<file path="src/rtl/dtc_share_sched_if.sv">
// dtc_share_sched_if: request/response bundle between the requesters, the
// shared combinational classifier and the dtc_share_sched scheduler.
// The slave modport is the scheduler's view; the master modport is the
// environment (requesters, classifier, downstream consumer).
// Parameters must match the ones given to the dtc_share_sched instance.
`timescale 1ns/1ps

interface dtc_share_sched_if #(
    parameter int NREQ  = 4,
    parameter int IN_W  = 12,
    parameter int CLS_W = 3
);
    localparam int ID_W = $clog2(NREQ);

    logic [NREQ-1:0]      req_valid;
    logic [NREQ*IN_W-1:0] req_data;
    logic [NREQ-1:0]      req_ready;
    logic [IN_W-1:0]      cls_inp;
    logic [CLS_W-1:0]     cls_outp;
    logic                 rsp_valid;
    logic [CLS_W-1:0]     rsp_class;
    logic [ID_W-1:0]      rsp_id;
    logic                 rsp_ready;

    modport master (
        output req_valid, req_data, cls_outp, rsp_ready,
        input  req_ready, cls_inp, rsp_valid, rsp_class, rsp_id
    );

    modport slave (
        input  req_valid, req_data, cls_outp, rsp_ready,
        output req_ready, cls_inp, rsp_valid, rsp_class, rsp_id
    );
endinterface

</file>
<file path="src/rtl/dtc_share_sched.sv">
// dtc_share_sched: time-shares one combinational classifier among NREQ
// requesters. A round-robin arbiter grants one requester, its feature vector
// is registered onto cls_inp, the class code is captured one cycle later and
// held on the response port until the downstream handshake.
// Optional build macro DTC_SHARE_SCHED_STATS_EN adds per-class saturating
// 16-bit response counters on output stat_cnt.
// NREQ must be a power of two between 2 and 8 (the arbiter pointer wraps by
// natural overflow of its log2(NREQ)-bit width).
`timescale 1ns/1ps

module dtc_share_sched #(
    parameter int NREQ  = 4,
    parameter int IN_W  = 12,
    parameter int CLS_W = 3
) (
    input  logic                        clk,
    input  logic                        rst_n,
    dtc_share_sched_if.slave            bus
`ifdef DTC_SHARE_SCHED_STATS_EN
    ,
    output logic [(2**CLS_W)*16-1:0]    stat_cnt
`endif
);

    localparam int ID_W = $clog2(NREQ);

    typedef enum logic [1:0] {
        IDLE = 2'd0,
        EVAL = 2'd1,
        HOLD = 2'd2
    } state_t;

    state_t             state_q,      state_d;
    logic [ID_W-1:0]    last_grant_q, last_grant_d;
    logic [IN_W-1:0]    cls_inp_q,    cls_inp_d;
    logic               rsp_valid_q,  rsp_valid_d;
    logic [CLS_W-1:0]   rsp_class_q,  rsp_class_d;
    logic [ID_W-1:0]    rsp_id_q,     rsp_id_d;

    logic               any_req;
    logic [ID_W-1:0]    win_idx;
    logic [ID_W-1:0]    arb_cand;
    logic               grant;
    logic               rsp_hs;
    logic [NREQ-1:0]    req_ready_c;

    // Round-robin search: first active requester after the last grant, wrapping.
    always_comb begin
        any_req  = 1'b0;
        win_idx  = last_grant_q;
        arb_cand = last_grant_q;
        for (int k = 1; k <= NREQ; k++) begin
            arb_cand = last_grant_q + ID_W'(k);
            if (!any_req && bus.req_valid[arb_cand]) begin
                any_req = 1'b1;
                win_idx = arb_cand;
            end
        end
    end

    // Response handshake only exists while a result is being held.
    assign rsp_hs = (state_q == HOLD) && rsp_valid_q && bus.rsp_ready;

    // Next-state and datapath updates; a grant is suppressed while reset is low
    // so no accept strobe escapes during reset.
    always_comb begin
        state_d      = state_q;
        last_grant_d = last_grant_q;
        cls_inp_d    = cls_inp_q;
        rsp_valid_d  = rsp_valid_q;
        rsp_class_d  = rsp_class_q;
        rsp_id_d     = rsp_id_q;
        grant        = 1'b0;
        req_ready_c  = '0;

        case (state_q)
            IDLE: begin
                grant = any_req;
            end
            EVAL: begin
                // cls_inp was loaded last cycle, so cls_outp is settled now;
                // last_grant still names the requester that owns it.
                rsp_valid_d = 1'b1;
                rsp_class_d = bus.cls_outp;
                rsp_id_d    = last_grant_q;
                state_d     = HOLD;
            end
            HOLD: begin
                if (rsp_hs) begin
                    rsp_valid_d = 1'b0;
                    grant       = any_req;
                    if (!any_req) begin
                        state_d = IDLE;
                    end
                end
            end
            default: begin
                state_d = IDLE;
            end
        endcase

        grant = grant && rst_n;

        if (grant) begin
            last_grant_d = win_idx;
            state_d      = EVAL;
            for (int i = 0; i < NREQ; i++) begin
                if (ID_W'(i) == win_idx) begin
                    req_ready_c[i] = 1'b1;
                    cls_inp_d      = bus.req_data[i*IN_W +: IN_W];
                end
            end
        end
    end

    // State, arbiter pointer and response registers.
    always_ff @(posedge clk) begin
        if (!rst_n) begin
            state_q      <= IDLE;
            last_grant_q <= ID_W'(NREQ - 1);
            cls_inp_q    <= '0;
            rsp_valid_q  <= 1'b0;
            rsp_class_q  <= '0;
            rsp_id_q     <= '0;
        end else begin
            state_q      <= state_d;
            last_grant_q <= last_grant_d;
            cls_inp_q    <= cls_inp_d;
            rsp_valid_q  <= rsp_valid_d;
            rsp_class_q  <= rsp_class_d;
            rsp_id_q     <= rsp_id_d;
        end
    end

    assign bus.req_ready = req_ready_c;
    assign bus.cls_inp   = cls_inp_q;
    assign bus.rsp_valid = rsp_valid_q;
    assign bus.rsp_class = rsp_class_q;
    assign bus.rsp_id    = rsp_id_q;

`ifdef DTC_SHARE_SCHED_STATS_EN
    localparam int NCLS = 2**CLS_W;

    // Packed so that counter k lands in bits [k*16 +: 16] of stat_cnt.
    logic [NCLS-1:0][15:0] stat_q, stat_d;

    // Bump the counter for the class being handed off, sticking at all-ones.
    always_comb begin
        stat_d = stat_q;
        if (rsp_hs && (stat_q[rsp_class_q] != 16'hFFFF)) begin
            stat_d[rsp_class_q] = stat_q[rsp_class_q] + 16'd1;
        end
    end

    // Counter registers.
    always_ff @(posedge clk) begin
        if (!rst_n) begin
            stat_q <= '0;
        end else begin
            stat_q <= stat_d;
        end
    end

    assign stat_cnt = stat_q;
`endif

endmodule
</file>
<file path="src/flat_wrapper.sv">
// flat-port wrapper written by rule: the top's interface ports become plain ports
module dtc_share_sched_flat 
#(
    parameter int NREQ  = 4,
    parameter int IN_W  = 12,
    parameter int CLS_W = 3
)
  (clk, rst_n, bus_req_valid, bus_req_data, bus_cls_outp, bus_rsp_ready, bus_req_ready, bus_cls_inp, bus_rsp_valid, bus_rsp_class, bus_rsp_id);
  dtc_share_sched_if #(.NREQ(NREQ), .IN_W(IN_W), .CLS_W(CLS_W)) bus_i ();
  input  logic clk;
  input  logic rst_n;
  input wire logic [$bits(bus_i.req_valid)-1:0] bus_req_valid;
  input wire logic [$bits(bus_i.req_data)-1:0] bus_req_data;
  input wire logic [$bits(bus_i.cls_outp)-1:0] bus_cls_outp;
  input wire logic [$bits(bus_i.rsp_ready)-1:0] bus_rsp_ready;
  output wire logic [$bits(bus_i.req_ready)-1:0] bus_req_ready;
  output wire logic [$bits(bus_i.cls_inp)-1:0] bus_cls_inp;
  output wire logic [$bits(bus_i.rsp_valid)-1:0] bus_rsp_valid;
  output wire logic [$bits(bus_i.rsp_class)-1:0] bus_rsp_class;
  output wire logic [$bits(bus_i.rsp_id)-1:0] bus_rsp_id;
  assign bus_i.req_valid = bus_req_valid;
  assign bus_i.req_data = bus_req_data;
  assign bus_i.cls_outp = bus_cls_outp;
  assign bus_i.rsp_ready = bus_rsp_ready;
  assign bus_req_ready = bus_i.req_ready;
  assign bus_cls_inp = bus_i.cls_inp;
  assign bus_rsp_valid = bus_i.rsp_valid;
  assign bus_rsp_class = bus_i.rsp_class;
  assign bus_rsp_id = bus_i.rsp_id;
  dtc_share_sched #(.NREQ(NREQ), .IN_W(IN_W), .CLS_W(CLS_W)) u_core (.clk(clk), .rst_n(rst_n), .bus(bus_i));
endmodule
</file>
<file path="config.mk">
export PLATFORM = ihp-sg13g2
export DESIGN_NAME = dtc_share_sched_flat
export DESIGN_NICKNAME = d
export VERILOG_FILES = /design/src/rtl/dtc_share_sched_if.sv /design/src/rtl/dtc_share_sched.sv /design/src/flat_wrapper.sv
export SDC_FILE = /design/constraint.sdc
export NUM_CORES = 1
export LEC_CHECK = 0
export BUFFER_PORTS_ARGS = -buffer_cell sg13g2_buf_2
export CAP_MARGIN = 15
export CELL_PAD_IN_SITES_DETAIL_PLACEMENT = 0
export CELL_PAD_IN_SITES_GLOBAL_PLACEMENT = 1
export CORE_MARGIN = 20
export CORE_UTILIZATION = 29
export CTS_BUF_LIST = sg13g2_buf_8
export CTS_CLUSTER_SIZE = 8
export DETAILED_ROUTE_END_ITERATION = 10
export HOLD_SLACK_MARGIN = 0.06
export PLACE_DENSITY_LB_ADDON = 0.1
export SYNTH_ARGS = -nofsm -noshare
export SYNTH_HDL_FRONTEND = slang
export SYNTH_SLANG_ARGS = --single-unit
export TNS_END_PERCENT = 10
</file>
<file path="constraint.sdc">
create_clock -name clk -period 2.1 [get_ports clk]
set_input_delay 0.42 -clock clk [delete_from_list [all_inputs] [get_ports clk]]
set_output_delay 0.42 -clock clk [all_outputs]
set_load 0.02 [all_outputs]
</file>
==> out/metrics.yaml, run 1 <==
floorplan:
  dieArea_um2: 25740
  start_util_pct: 29.91
  coreArea_um2: 14060
  rows: 31
  die_w_um: 160.4
  n_tap_cell: 0
  io_pins: 80
  die_y_um: 160.4
power:
  p_per_area_nw_per_um2: 321.2
  leakage_nw: 560.0
  finalPower_mw: 1.700
  max-vdd-ir-drop_mv: 3.565
clocking:
  numClockSinks: 22
  cts_buffers: 5
  path_clk_slew_ps: 30
  clock_latency_ps: 140
  cts-resized-gates: 0
  cts_tree: "built"
  cts_root_buf: "buf_8"
  htreeDepth: 2
  ctsHoldBuffers: 0
  cts_setup_buffers: 0
  clock_path_buffers: 2
timing:
  max_freq_mhz: 560.0
  fin_worst_skew_ps: 1.319
  worst_pin_slew_ps: 394.2
  fin_ws_ps: 314.4
  slew_viol_final: 0
  rsz0062_at_grt: "false"
  timing.final.crit_share_pct: 85.03
  slew_headroom_pct: 84.28
  hold_viol_final: 0
  drv_fanout: 0
  report.final.setup_viol: 0
  tns_ps: 0
  fin_crit_ps: 1786
synth:
  synthesis.area_um2: 4206
  ys_seq_elements: 22
  yosys.area_share.simple_pct: 38.35
  synth.distinct_cells: 24
  ys_warn_count: 1
  yosys-mux-area-fraction_pct: 8.197
  synth-xor-area-share_pct: 0
  syn_inst: 342
  synth_comb_area_leader: "simple AND/OR/NAND/NOR gates"
  synth_compound_area_share_pct: 15.53
  ys_seq_area_share_pct: 25.63
  avgSynthCellArea_um2: 12.30
  ys.flop_type: "dfrbpq_1"
cells_and_area:
  finalNetCount: 525
  n_antenna_cell: 0
  layout_common_cells: "buf_2, buf_1, a21oi_1, nor4_1, inv_1"
  area_delta_synth_final_pct: 25.84
  drive_gt1_share_pct: 19.06
  mostFrequentLayoutCell: "buf_2"
worst_setup_path:
  cp_top_family: "compound AO/OA/AOI/OAI gates"
  path_cells: "buf_2 -> nand2b_1 -> o21ai_1 -> a221oi_1 -> and3_1 -> buf_2"
  critPathBufInv: 2
  cp.required_ps: 1680
  cp_max_fo: 7
  reg2reg_to: "u_core.bus.cls_inp[3]$_SDFFE_PN0P_"
  crit_cells: 6
  critPathKind: "input pin to output port"
  cp_common_cell: "buf_2"
  worst_path_max_delay_cell: "a221oi_1"
  arrival_ps: 1370
  max_stage_delay_ps: 370
  worstRegToRegCells: 6
  endpoint_kind: "output port"
  endpoint: "bus_req_ready[2]"
  critPathLaunchType: "input pin"
  r2r-start: "u_core.last_grant_q[0]$_SDFFE_PN1P_"
  crit_path_start: "bus_req_valid[3]"
  reg2reg_slack_ps: 490
drt:
  avgViaCountPerCell: 5.895
  dr.pass1.iters: 4
  drt_wl_total_um: 11740
  wl_per_cell_um: 25.14
  ant_nets: 0
  via_count: 2753
  drt_iter0_drc: 116
  drc: 0
placed_design:
  gp_congestion: 0.5285
  hpwl_um: 9837
  dpl_worst_slack_ps: 300.0
  io_buffer_count: 79
global_route:
  grt_pass1_wl_um: 18190
  grt_max_degree: 9
  globalRouteOverflowTotal: 0
  grt_pass1_vias: 2839
  grt_usage_pct: 6.083
  antenna_found_initial: 0
status:
  outcome: "finished, final reports clean"
run:
  drv_cap: 0
hold_path:
  hold_class: "register to register"
==> synth_stat cells, types with 2 or more instances <==
cell | instances | area [um^2]
nor3_1 | 2 | 18.14
nor2_1 | 4 | 29.03
or2_1 | 3 | 27.22
buf_4 | 2 | 29.03
mux2_1 | 19 | 344.7
buf_1 | 28 | 203.2
and3_1 | 2 | 25.40
and2_1 | 5 | 45.36
and4_1 | 24 | 348.4
buf_2 | 10 | 90.72
nor4_1 | 49 | 533.4
dfrbpq_1 | 22 | 1078
nand2b_1 | 28 | 254.0
nand2_1 | 27 | 196.0
inv_1 | 30 | 163.3
o21ai_1 | 16 | 145.2
a21oi_1 | 53 | 480.8
nand3_1 | 12 | 108.9
==> sequential cells by signal (all words and copies together) (netlist names) <==
signal and flops:
u_core.state_q 2, u_core.bus.rsp_valid 1, u_core.bus.cls_inp 12, u_core.bus.rsp_id 2
u_core.bus.rsp_class 3, u_core.last_grant_q 2
==> through the flow <==
step / hold WS (ps) / instance area, um^2 / utilization [%] / instances
floorplan: 247.1 / 4358 / - / 363
global placement: 256.6 / 5164 / 36.72 / 460
detailed placement: 254.7 / 5164 / 36.72 / 460
CTS: 262.0 / 5293 / 37.64 / 467
global route: 285.2 / 5293 / 37.64 / 467
finish: 259.2 / 5293 / 37.64 / 467
==> final cells by class <==
type,count,area (um^2)
fill,979,8769
multi-input combinational,248,2611
timing repair buffer,138,1152
sequential,22,1078
inverter,30,163.3
tie,22,159.7
clock buffer,5,117.9
clock inverter,2,10.89
==> worst min path at each step <==
stage | from | end | slack (ps) | depth (start not counted)
global placement | u_core.state_q[1]$_SDFFE_PP0P_ | u_core.bus.rsp_valid$_SDFFE_PN0P_ | 260 | 1
floorplan | u_core.state_q[1]$_SDFFE_PP0P_ | u_core.bus.rsp_valid$_SDFFE_PN0P_ | 250 | 1
finish | u_core.state_q[1]$_SDFFE_PP0P_ | u_core.bus.rsp_valid$_SDFFE_PN0P_ | 260 | 1
detailed placement | u_core.state_q[1]$_SDFFE_PP0P_ | u_core.bus.rsp_valid$_SDFFE_PN0P_ | 250 | 1
CTS | u_core.state_q[1]$_SDFFE_PP0P_ | u_core.bus.rsp_valid$_SDFFE_PN0P_ | 260 | 1
global route | u_core.state_q[1]$_SDFFE_PP0P_ | u_core.bus.rsp_valid$_SDFFE_PN0P_ | 290 | 1
==> layer usage <==
layer	track usage, %	vias to the layer above	wire length, um
Metal5	0	-	0
Metal4	0	0	183
Metal3	10.31	44	5629
Metal2	14.49	1248	5926
Metal1	-	1461	-
==> worst register-to-register path, delay by kind of cell, from the launching register on <==
kind                   cells  stage delay, ps
AND/OR/NAND/NOR            1             190
flip-flops                 1             250
multiplexers               1             220
buffers and inverters      1             300
AO/OA/AOI/OAI              3             530
==> where the power goes <==
part	total, mW	internal [mW]	switching [mW]
logic	0.710	0.326	0.384
registers	0.707	0.676	0.0315
clock network	0.283	0.178	0.104
==> cell families after synthesis <==
family,Yosys count
AOI/OAI and AO/OA,71
other,1
DFF,22
and+or+nand+nor,158
buffers and inverters,71
muxes,19
Note: power is estimated with default switching activity, not from simulation.
==> inputs of run 2 (changes only) <==
Settings changed: CORE_UTILIZATION 29 to 40.
Clock period 2.1 ns to 1.8 ns, I/O delays scaled along.
==> out/metrics.yaml, run 2 (synthesized netlist as in run 1, its figures left out) <==
placed_design:
  gp_congestion: 0.5136
  io_buffer_count: 79
  hpwl_um: 9017
floorplan:
  n_tap_cell: 0
  coreArea_um2: 10050
  rows: 26
  die_w_um: 142.5
  dieArea_um2: 20320
  start_util_pct: 41.86
  die_y_um: 142.5
  io_pins: 80
drt:
  drt_wl_total_um: 10730
  dr.pass1.iters: 4
  wl_per_cell_um: 22.87
  drc: 0
  ant_nets: 0
  wl_metal3_um: 5056
  via_count: 2682
  drt_iter0_drc: 94
  wl_metal2_um: 5544
  dr_wl_metal4_um: 125
  avgViaCountPerCell: 5.719
cells_and_area:
  layout_common_cells: "buf_2, buf_1, a21oi_1, nor4_1, inv_1"
  register_area_um2: 1078
  area_delta_synth_final_pct: 26.62
  multiInputGateArea_um2: 2611
  finalNetCount: 527
  mostFrequentLayoutCell: "buf_2"
  largest_register_ffs: 12
  fill_cells: 628
  n_antenna_cell: 0
  drive_gt1_share_pct: 19.40
  post-route-util_pct: 53.00
power:
  max-vdd-ir-drop_mv: 4.901
  leakage_nw: 315.2
  p_per_area_nw_per_um2: 372.6
timing:
  report.final.setup_viol: 0
  tns_ps: 0
  worst_pin_slew_ps: 422.6
  rsz0062_at_grt: "false"
  timing.final.crit_share_pct: 91.68
  slew_headroom_pct: 83.15
  hold_viol_final: 0
  slew_viol_final: 0
  fin_crit_ps: 1650
  fin_worst_skew_ps: 1.888
  max_freq_mhz: 606.0
  drv_fanout: 0
clocking:
  cts-resized-gates: 0
  cts_tree: "built"
  cts_root_buf: "buf_8"
  cts_setup_buffers: 0
  clock_path_buffers: 2
  numClockSinks: 22
  clock_latency_ps: 140
  path_clk_slew_ps: 30
  cts_buffers: 5
  htreeDepth: 2
  ctsHoldBuffers: 0
worst_setup_path:
  path_cells: "nand2b_1 -> o21ai_1 -> a221oi_1 -> and3_1 -> buf_2"
  worst_path_max_delay_cell: "a221oi_1"
  cp.required_ps: 1440
  critPathKind: "register to output port"
  cp_top_family: "compound AO/OA/AOI/OAI gates"
  critPathBufInv: 1
  arrival_ps: 1290
  max_stage_delay_ps: 390
  critPathLaunchType: "register"
  cp_max_fo: 7
  endpoint_kind: "output port"
run:
  drv_cap: 0
status:
  outcome: "finished, final reports clean"
global_route:
  grt_pass1_wl_um: 16320
  globalRouteOverflowTotal: 0
  grt_usage_pct: 7.102
  grt_pass1_vias: 2716
  grt_max_degree: 9
  antenna_found_initial: 0
hold_path:
  hold_class: "register to register"
[run 2: through the flow]
stage,setup slack [ps],power (mW),area (um^2),hold WS (ps),std cells
detailed placement,135.1,1.666,5196,263.8,462
global placement,128.4,1.657,5196,254.7,462
CTS,109.2,1.997,5325,274.3,469
global route,36.35,2.099,5325,296.5,469
floorplan,259.6,1.400,4358,247.1,363
finish,149.7,1.984,5325,274.7,469
[run 2: metal layers]
layer / share of wire, % / global-route usage [%]
Metal2: 52 / 17.40
Metal3: 47 / 11.68
Metal4: 1.2 / 0
Metal5: 0 / 0
[run 2: power breakdown]
part	switching [mW]	internal (mW)
combinational	0.434	0.394
sequential	0.0388	0.788
clock	0.121	0.208
[run 2: final timing paths]
kind                                       startpoint                                  to  slack (ps)  cells past startpoint
hold reg to reg        u_core.state_q[1]$_SDFFE_PP0P_   u_core.bus.rsp_valid$_SDFFE_PN0P_         270                      1
setup reg to reg  u_core.last_grant_q[0]$_SDFFE_PN1P_  u_core.bus.cls_inp[4]$_SDFFE_PN0P_         300                      7
hold / removal         u_core.state_q[1]$_SDFFE_PP0P_   u_core.bus.rsp_valid$_SDFFE_PN0P_         270                      1
setup / recovery  u_core.last_grant_q[0]$_SDFFE_PN1P_                    bus_req_ready[0]         150                      5
[run 2: layout make-up]
class / count / share of cell area (%)
multi-input cells: 248 / 49.03
repair buffers: 140 / 22.25
flip-flops and latches: 22 / 20.24
inverters: 30 / 3.066
tie cells: 22 / 2.998
clock buffers: 5 / 2.215
clock inverters: 2 / 0.2044
[run 2: worst register-to-register path, stage by stage (launching register included)]
cell and delay (ps):
dfrbpq_1 240, nand2b_1 140, o21ai_1 60, a221oi_1 390, buf_1 190, buf_8 100
mux2_1 160, o21ai_1 80
